<file path="src/rtl/clk_mon_pkg.sv">
// Shared constants and state encoding for the divided-clock monitor.
// Default timing matches the 250 Hz divider it is paired with.
package clk_mon_pkg;

  localparam int DIV_DEF        = 16;
  localparam int HIGH_DEF       = 8;
  localparam int TOL_DEF        = 1;
  localparam int LOCK_COUNT_DEF = 4;
  localparam int CNT_W_DEF      = 8;

  typedef enum logic [1:0] {
    ST_IDLE = 2'd0,
    ST_ACQ  = 2'd1,
    ST_LOCK = 2'd2
  } mon_state_t;

endpackage

</file>
<file path="src/rtl/clk_edge_sync.sv">
// Two-flop synchroniser with edge detect and registered rise/fall strobes.
// The raw edge events are exported so same-cycle logic can act on them.
module clk_edge_sync (
  input  logic i_clk,
  input  logic i_reset,
  input  logic i_async,
  output logic o_rise_ev,
  output logic o_fall_ev,
  output logic o_rise_stb,
  output logic o_fall_stb
);

  logic r_s1;
  logic r_s2;
  logic r_prev;
  logic r_rise_stb;
  logic r_fall_stb;
  logic w_rise_ev;
  logic w_fall_ev;

  assign w_rise_ev = r_s2 & ~r_prev;
  assign w_fall_ev = ~r_s2 & r_prev;

  always_ff @(posedge i_clk) begin
    if (i_reset) begin
      r_s1       <= 1'b0;
      r_s2       <= 1'b0;
      r_prev     <= 1'b0;
      r_rise_stb <= 1'b0;
      r_fall_stb <= 1'b0;
    end else begin
      r_s1       <= i_async;
      r_s2       <= r_s1;
      r_prev     <= r_s2;
      r_rise_stb <= w_rise_ev;
      r_fall_stb <= w_fall_ev;
    end
  end

  assign o_rise_ev  = w_rise_ev;
  assign o_fall_ev  = w_fall_ev;
  assign o_rise_stb = r_rise_stb;
  assign o_fall_stb = r_fall_stb;

endmodule

</file>
<file path="src/rtl/clk_250hz_monitor.sv">
// Monitors a slow divided clock: edge strobes, period/high-time checks,
// lock after consecutive good periods, sticky fault flag.
//
//   state   | meaning
//   IDLE    | no reference rise yet (after reset or stall)
//   ACQ     | counting consecutive good periods
//   LOCK    | slow clock within tolerance; faults set ERROR
module clk_250hz_monitor
  import clk_mon_pkg::*;
#(
  parameter int DIV        = DIV_DEF,
  parameter int HIGH       = HIGH_DEF,
  parameter int TOL        = TOL_DEF,
  parameter int LOCK_COUNT = LOCK_COUNT_DEF,
  parameter int CNT_W      = CNT_W_DEF
) (
  input  logic             i_clk,
  input  logic             i_reset,
  input  logic             i_clk_slow,
  input  logic             i_err_clr,
  output logic             o_rise_stb,
  output logic             o_fall_stb,
  output logic             o_locked,
  output logic             o_error,
  output logic [CNT_W-1:0] o_period
);

  localparam int CW1  = CNT_W + 1;
  localparam int GC_W = $clog2(LOCK_COUNT + 1);

  localparam logic signed [CNT_W:0] LP_DIV  = $signed(CW1'(DIV));
  localparam logic signed [CNT_W:0] LP_HIGH = $signed(CW1'(HIGH));
  localparam logic signed [CNT_W:0] LP_TOL  = $signed(CW1'(TOL));
  localparam logic [CNT_W-1:0]      LP_TMO  = CNT_W'(DIV + TOL + 1);
  localparam logic [GC_W-1:0]       LP_GC_LAST = GC_W'(LOCK_COUNT - 1);

  mon_state_t r_state;
  mon_state_t w_state_nxt;
  logic [GC_W-1:0]  r_good_cnt;
  logic [GC_W-1:0]  w_good_cnt_nxt;
  logic [CNT_W-1:0] r_cnt;
  logic [CNT_W-1:0] r_hi_meas;
  logic [CNT_W-1:0] r_period;
  logic             r_error;

  logic w_rise_ev;
  logic w_fall_ev;
  logic signed [CNT_W:0] w_per_dev;
  logic signed [CNT_W:0] w_hi_dev;
  logic w_good;
  logic w_timeout;
  logic w_fault;
  logic w_locked;

  clk_edge_sync u_sync (
    .i_clk      (i_clk),
    .i_reset    (i_reset),
    .i_async    (i_clk_slow),
    .o_rise_ev  (w_rise_ev),
    .o_fall_ev  (w_fall_ev),
    .o_rise_stb (o_rise_stb),
    .o_fall_stb (o_fall_stb)
  );

  // One extra bit keeps the signed deviation free of wrap-around.
  assign w_per_dev = $signed({1'b0, r_cnt}) - LP_DIV;
  assign w_hi_dev  = $signed({1'b0, r_hi_meas}) - LP_HIGH;
  assign w_good    = (w_per_dev <= LP_TOL) && (w_per_dev >= -LP_TOL) &&
                     (w_hi_dev  <= LP_TOL) && (w_hi_dev  >= -LP_TOL);
  assign w_timeout = (r_cnt == LP_TMO) && !w_rise_ev;

  always_ff @(posedge i_clk) begin
    if (i_reset) begin
      r_state    <= ST_IDLE;
      r_good_cnt <= '0;
    end else begin
      r_state    <= w_state_nxt;
      r_good_cnt <= w_good_cnt_nxt;
    end
  end

  always_comb begin
    w_state_nxt    = r_state;
    w_good_cnt_nxt = r_good_cnt;
    case (r_state)
      ST_IDLE: begin
        if (w_rise_ev) begin
          w_state_nxt    = ST_ACQ;
          w_good_cnt_nxt = '0;
        end
      end
      ST_ACQ: begin
        if (w_rise_ev) begin
          if (!w_good) begin
            w_good_cnt_nxt = '0;
          end else if (r_good_cnt == LP_GC_LAST) begin
            w_state_nxt    = ST_LOCK;
            w_good_cnt_nxt = '0;
          end else begin
            w_good_cnt_nxt = r_good_cnt + 1'b1;
          end
        end else if (w_timeout) begin
          w_state_nxt = ST_IDLE;
        end
      end
      ST_LOCK: begin
        if (w_rise_ev && !w_good) begin
          w_state_nxt    = ST_ACQ;
          w_good_cnt_nxt = '0;
        end else if (w_timeout) begin
          w_state_nxt = ST_IDLE;
        end
      end
      default: begin
        w_state_nxt    = ST_IDLE;
        w_good_cnt_nxt = '0;
      end
    endcase
  end

  always_comb begin
    w_locked = (r_state == ST_LOCK);
    w_fault  = w_locked && ((w_rise_ev && !w_good) || w_timeout);
  end

  always_ff @(posedge i_clk) begin
    if (i_reset) begin
      r_cnt     <= '0;
      r_hi_meas <= '0;
      r_period  <= '0;
      r_error   <= 1'b0;
    end else begin
      if (w_rise_ev) begin
        r_cnt <= CNT_W'(1);
      end else if (r_cnt != '1) begin
        r_cnt <= r_cnt + 1'b1;
      end
      if (w_fall_ev) begin
        r_hi_meas <= r_cnt;
      end
      if (w_rise_ev && (r_state != ST_IDLE)) begin
        r_period <= r_cnt;
      end
      // A fault in the same cycle as a clear must not be lost.
      if (w_fault) begin
        r_error <= 1'b1;
      end else if (i_err_clr) begin
        r_error <= 1'b0;
      end
    end
  end

  assign o_locked = w_locked;
  assign o_error  = r_error;
  assign o_period = r_period;

endmodule

</file>
<file path="config.mk">
export PLATFORM = ihp-sg13g2
export DESIGN_NAME = clk_250hz_monitor
export DESIGN_NICKNAME = d
export VERILOG_FILES = /design/src/rtl/clk_mon_pkg.sv /design/src/rtl/clk_edge_sync.sv /design/src/rtl/clk_250hz_monitor.sv
export SDC_FILE = /design/constraint.sdc
export NUM_CORES = 1
export LEC_CHECK = 0
export BUFFER_PORTS_ARGS = -buffer_cell sg13g2_buf_2
export CAP_MARGIN = 20
export CELL_PAD_IN_SITES_DETAIL_PLACEMENT = 2
export CELL_PAD_IN_SITES_GLOBAL_PLACEMENT = 2
export CORE_ASPECT_RATIO = 1.2
export CORE_MARGIN = 18
export CORE_UTILIZATION = 39
export DETAILED_ROUTE_END_ITERATION = 12
export PLACE_DENSITY_LB_ADDON = 0.1
export RECOVER_POWER = 25
export SYNTH_ARGS = -nofsm -noshare
export SYNTH_HDL_FRONTEND = slang
export SYNTH_SLANG_ARGS = --single-unit
</file>
<file path="constraint.sdc">
create_clock -name i_clk -period 1.6 [get_ports i_clk]
set_clock_uncertainty 0.1 [all_clocks]
set_input_delay 0.08 -clock i_clk [delete_from_list [all_inputs] [get_ports i_clk]]
set_output_delay 0.08 -clock i_clk [all_outputs]
set_load 0.02 [all_outputs]
</file>
==> flow_summary.json, run 1 <==
{
  "outcome": "finished clean",
  "multi_input_area_mm2": 0.00120,
  "fmax_mhz": 727,
  "n_tap_cell": 0,
  "grt_setup_unrepaired": "no",
  "ff2ff_path_depth": 6,
  "portBuffers": 15,
  "grt_usage_pct": 6.14,
  "die_width_um": 117,
  "grt_pass1_wl_um": 10300,
  "synth_mux_area_share_pct": 0,
  "internal-power_mw": 1.43,
  "via_count": 1390,
  "holdCritPathClass": "in -> reg",
  "fillers": 519,
  "fin_setup_tns_ns": 0,
  "max_slew.worst_pin.slew_ns": 0.394,
  "rows": 25,
  "gp_congestion": 0.456,
  "postCtsSetupRepairBufs": 0,
  "hp-start": "i_err_clr",
  "io_pins": 16,
  "grt_pass1_vias": 1531,
  "drv_slew": 0,
  "clock-sinks": 35,
  "synth_seq_area_share_pct": 55.9,
  "r2r-end": "r_state[0]",
  "drv_fanout": 0,
  "syn-cell-area_mm2": 0.00307,
  "synth_warnings": 1,
  "holdWs_ns": 0.0762,
  "hold_violations": 0,
  "timing.rr.start": "r_cnt[2]",
  "clkPwrFrac_pct": 25.6,
  "synth_simple_gate_area_share_pct": 25.3,
  "critPathRequiredTime_ns": 1.60,
  "worstPathCellList": "and4_1, nand3b_1, a221oi_1, buf_1, a21o_1, a22oi_1",
  "cp_max_fo": 8,
  "dp_worst_setup_slack_ns": 0.231,
  "routed_wl_um": 6320,
  "wl_metal4_um": 21,
  "crit_type": "reg -> reg",
  "ff2ff_setup_slack_ns": 0.22,
  "ys_ff_latch": 35,
  "drt_iter0_markers": 77,
  "power_density_mw_per_mm2": 472,
  "start_util_pct": 40.3,
  "clkTransAtPathRegs_ns": 0.05,
  "slew_headroom_pct": 84.3,
  "startpoint": "r_cnt[2]",
  "via_per_inst": 5.49,
  "p_switching_uw": 268,
  "pwr-share-seq_pct": 70.7,
  "critPathCapture": "r_state[0]",
  "avgSynthCellArea_um2": 16.3,
  "antenna_found_initial": 0,
  "critPathLaunchType": "register",
  "cap_violations": 0,
  "fin_crit_sh_pct": 86.0,
  "synth_cell_types": 28,
  "slowest_stage": "and4_1",
  "finalSetupViolCount": 0,
  "antenna_cells": 0,
  "post-route-min-period_ns": 1.38,
  "htree_levels": 3,
  "drc": 0,
  "slowest_delay_ns": 0.27,
  "fin_total_pwr_mw": 1.70,
  "vdd_ir_drop_max_uv": 7030,
  "cts_buffers": 9,
  "drive_gt1_share_pct": 5.53,
  "core_area_mm2": 0.00762,
  "ant_nets": 0,
  "end_kind": "register",
  "grt_max_degree": 9,
  "wl_metal3_um": 2390,
  "nNetsFinal": 254,
  "synth_comb_area_leader": "simple AND/OR/NAND/NOR gates",
  "p_leak_nw": 253,
  "switching_share_pct": 15.8,
  "area_growth_syn_to_layout_pct": 17.4,
  "clkLatencyLatePin_ns": 0.23,
  "synth_xor_area_share_pct": 0.946,
  "dpl.hpwl_um": 4840,
  "post_drt_wl_per_cell_um": 25.0,
  "dieArea_mm2": 0.0156,
  "setup_ws_ns": 0.224,
  "crit_arrival_ns": 1.38,
  "synthCells": 188,
  "clockBufferDepth": 2,
  "synth_compound_area_share_pct": 12.9,
  "die_h_um": 133,
  "cts_root_buf": "buf_4",
  "metal2Wirelength_um": 3910,
  "regArea_mm2": 0.00171,
  "cts_tree": "built",
  "pwr-share-comb_pct": 3.6,
  "drt-pass1-iter-count": 5,
  "highest-signal-layer": "Metal4",
  "overflow": 0
}
routing by layer:
metal   track usage, %  vias to the layer above
Metal3            8.13                        6
Metal4               0                        0
Metal5               0                        -
Metal1               -                      748
Metal2            17.8                      636
cells by family (layout without fill, tap and decap cells):
| family | after synthesis | count (layout) |
|---|---|---|
| DFF | 35 | 35 |
| xor gates and xnor gates | 2 | 2 |
| AOI/OAI and AO/OA | 41 | 41 |
| and+or+nand+nor | 89 | 89 |
| other | 1 | 35 |
| buffers and inverters | 20 | 51 |
registers in the layout, indices dropped and copies added, names as in the netlist:
| name | count |
|---|---|
| u_sync.o_fall_stb | 1 |
| u_sync.o_rise_stb | 1 |
| r_cnt | 8 |
| u_sync.r_prev | 1 |
| u_sync.r_s2 | 1 |
| r_good_cnt | 3 |
| o_error | 1 |
| o_period | 8 |
| u_sync.r_s1 | 1 |
| r_hi_meas | 8 |
| r_state | 2 |
layout make-up:
type                       instances  share of cell area [%]
inverter                          10                    1.51
multi-input combinational        132                    33.3
sequential                        35                    47.6
timing repair buffer              27                    6.15
clock buffer                       9                    3.63
tie                               35                    7.05
clock inverter                     5                   0.756
layout by cell type, fill, tap and decap left out, types with 3 or more instances in the layout:
master	Yosys	final
buf_4	0	9
nor2_1	14	14
buf_1	7	21
a21oi_1	27	27
and4_1	4	4
o21ai_1	6	6
buf_2	2	4
inv_1	10	15
a21o_1	3	3
nor2b_1	10	10
dfrbpq_1	35	35
nand2b_1	4	4
tiehi	1	35
a22oi_1	4	4
nand2_1	37	37
nor3_1	6	6
power by group through the flow:
stage | sequential [mW] | clock, mW | combinational [mW]
3_3_place_gp | 1.22 | 0 | 0.0544
4_1_cts | 1.20 | 0.452 | 0.0599
5_1_grt | 1.20 | 0.484 | 0.0702
6_report | 1.20 | 0.436 | 0.0617
3_5_place_dp | 1.22 | 0 | 0.0567
2_1_floorplan | 1.22 | 0 | 0.0454
how the worst min path moves through the flow:
stage | end | depth (start not counted)
2_1_floorplan | u_sync.r_s1 | 1
4_1_cts | o_error | 5
3_3_place_gp | u_sync.r_s1 | 2
5_1_grt | o_error | 5
6_report | o_error | 5
3_5_place_dp | u_sync.r_s1 | 2
per-stage QoR:
step           utilization, %  instances  instance area (µm²)
4_1_cts                  47.5        253                 3620
6_report                 47.3        253                 3600
3_5_place_dp             45.0        237                 3430
2_1_floorplan               -        222                 3310
3_3_place_gp             45.0        237                 3430
5_1_grt                  47.3        253                 3600
worst max-delay path, delay by kind of cell (launching register included):
family	cells	cell delay [ns]
AND/OR/NAND/NOR	2	0.37
AO/OA/AOI/OAI	3	0.35
flip-flops	1	0.26
buffers and inverters	1	0.17
cells in the mapped netlist:
cell       n  area [µm²]
nand2_1   37         269
dfrbpq_1  35        1710
a21oi_1   27         245
nor2_1    14         102
inv_1     10        54.4
nor2b_1   10        90.7
buf_1      7        50.8
nor3_1     6        54.4
o21ai_1    6        54.4
a22oi_1    4        43.4
and4_1     4        58.1
nand2b_1   4        36.3
a21o_1     3        38.1
and3_1     2        25.4
buf_2      2        18.1
nand3_1    2        18.1
nand4_1    2        21.8
or4_1      2        29.0
xor2_1     2        29.0
a221oi_1   1        14.5
and2_1     1        9.07
buf_8      1        23.6
nand3b_1   1        12.7
nor3_2     1        16.3
nor4_1     1        10.9
or2_1      1        9.07
or3_1      1        12.7
tiehi      1        7.26
repair_timing:
item | in CTS | in global routing
hold endpoints to repair | 3 | 0
hold buffers | 2 | 0
resized for setup | 0 | 0
setup endpoints to repair | 0 | 0
Power figures use the tool's default switching activity.
==> inputs of run 2 (changes only) <==
Settings changed: BUFFER_PORTS_ARGS -buffer_cell sg13g2_buf_2 to -buffer_cell sg13g2_buf_4.
==> run 2 against run 1 <==
  * Non-clock buffer count grew 2
  * Global-route usage fell by 0.16 points
  * Combinational power hardly changed
  * Sequential share of layout area decreased by 0.47 points
  * Clock-buffer cell count did not move
  * Critical path depth unchanged
  * Total power down 0.34%
  * Critical path type unchanged
==> flow_summary.json, run 2 (same netlist as run 1, synthesis figures left out) <==
{
  "fin_setup_tns_ns": 0,
  "overflow": 0,
  "grt_usage_pct": 5.97,
  "slowest_delay_ns": 0.27,
  "via_per_inst": 5.55,
  "end_kind": "register",
  "slowest_stage": "and4_1",
  "internal-power_mw": 1.43,
  "holdWs_ns": 0.0800,
  "drv_slew": 0,
  "finalSetupViolCount": 0,
  "worstPathCellList": "and4_1, nand3b_1, a221oi_1, buf_1, a21o_1, a22oi_1",
  "grt_pass1_vias": 1484,
  "final_common_cell": "nand2_1",
  "post-route-min-period_ns": 1.41,
  "finalNonFillerCells": 255,
  "portBuffers": 15,
  "drv_fanout": 0,
  "post_drt_wl_per_cell_um": 24.7,
  "place_inst": 239,
  "cts_buffers": 9,
  "cts_root_buf": "buf_4",
  "critPathRequiredTime_ns": 1.60,
  "ctsResizeCount": 0,
  "cp_max_fo": 8,
  "io_pins": 16,
  "holdBufCountCts": 2,
  "via_count": 1415,
  "rows": 25,
  "grt_pass1_wl_um": 9930,
  "die_h_um": 133,
  "drc": 0,
  "drive_gt1_share_pct": 5.49,
  "fin_total_pwr_mw": 1.69,
  "fmax_mhz": 710,
  "p_switching_uw": 262,
  "fillers": 508,
  "power_density_mw_per_mm2": 466,
  "cap_violations": 0,
  "drt-pass1-iter-count": 4,
  "dpl.hpwl_um": 4850,
  "cts_tree": "built",
  "switching_share_pct": 15.4,
  "htree_levels": 3,
  "area_growth_syn_to_layout_pct": 18.6,
  "drt_iter0_markers": 86,
  "grt_max_degree": 9,
  "final_cell_area_mm2": 0.00364,
  "max_slew.worst_pin.slew_ns": 0.397,
  "n_tap_cell": 0,
  "clkLatencyLatePin_ns": 0.23,
  "crit_arrival_ns": 1.41,
  "fin_crit_sh_pct": 88.0,
  "dieArea_mm2": 0.0156,
  "place_area_mm2": 0.00353,
  "postCtsSetupRepairBufs": 0,
  "clkPwrFrac_pct": 25.3,
  "routed_wl_um": 6300,
  "holdCritPathClass": "in -> reg",
  "vdd_ir_drop_max_uv": 3710,
  "grt_setup_unrepaired": "no",
  "start_util_pct": 40.3,
  "hold_violations": 0,
  "critPathLaunchType": "register",
  "p_leak_nw": 254,
  "antenna_cells": 0,
  "clockBufferDepth": 2,
  "die_width_um": 117,
  "outcome": "finished clean",
  "final_cell_mix": "37 x nand2_1, 35 x dfrbpq_1, 35 x tiehi",
  "core_area_mm2": 0.00762,
  "antenna_found_initial": 0,
  "ant_nets": 0,
  "crit_type": "reg -> reg",
  "clkTransAtPathRegs_ns": 0.04,
  "clock-sinks": 35,
  "gp_congestion": 0.462,
  "pwr-share-comb_pct": 3.7,
  "nNetsFinal": 256,
  "pwr-share-seq_pct": 71.0,
  "slew_headroom_pct": 84.2
}
## run 2: cell types whose count changed in the layout (fill, tap and decap cells not counted)
cell and delta:
buf_1 +2, buf_2 -4, buf_4 +4
## run 2: per-layer routing
metal,GRT usage (%),wire length [µm]
Metal3,7.79,2400
Metal2,17.5,3850
Metal4,0,57
Metal5,0,0
## run 2: metrics by stage
step | utilization [%] | setup WS [ns]
2_1_floorplan | - | 0.318
3_3_place_gp | 46.3 | 0.291
3_5_place_dp | 46.3 | 0.202
4_1_cts | 48.8 | 0.194
5_1_grt | 47.7 | 0.0618
6_report | 47.7 | 0.192
## run 2: area by class of cell
cell class	count	area, µm²	area share, %
Sequential cell	35	1710	47.1
Timing Repair Buffer	29	258	7.08
Inverter	10	54.4	1.50
Tie cell	35	254	6.98
Multi-Input combinational cell	132	1200	33.0
Clock inverter	5	27.2	0.748
Clock buffer	9	131	3.59
## run 2: path summary, 6_finish.rpt
path	from	end	slack (ns)	cells past startpoint
setup reg to reg	r_cnt[2]	r_state[0]	0.19	6
hold / removal	i_err_clr	o_error	0.08	5
setup / recovery	r_cnt[2]	r_state[0]	0.19	6
hold reg to reg	u_sync.r_s1	u_sync.r_s2	0.17	1
## run 2: power groups by stage
stage / Combinational (mW) / Clock [mW] / Sequential (mW)
2_1_floorplan: 0.0454 / 0 / 1.22
3_3_place_gp: 0.0572 / 0 / 1.22
3_5_place_dp: 0.0585 / 0 / 1.22
4_1_cts: 0.0620 / 0.442 / 1.20
5_1_grt: 0.0696 / 0.475 / 1.20
6_report: 0.0619 / 0.429 / 1.20
## run 2: worst max-delay path, delay by kind of cell (launching register included)
family | cells | cell delay, ns
flip-flops | 1 | 0.26
AO/OA/AOI/OAI | 3 | 0.36
AND/OR/NAND/NOR | 2 | 0.39
buffers and inverters | 1 | 0.18
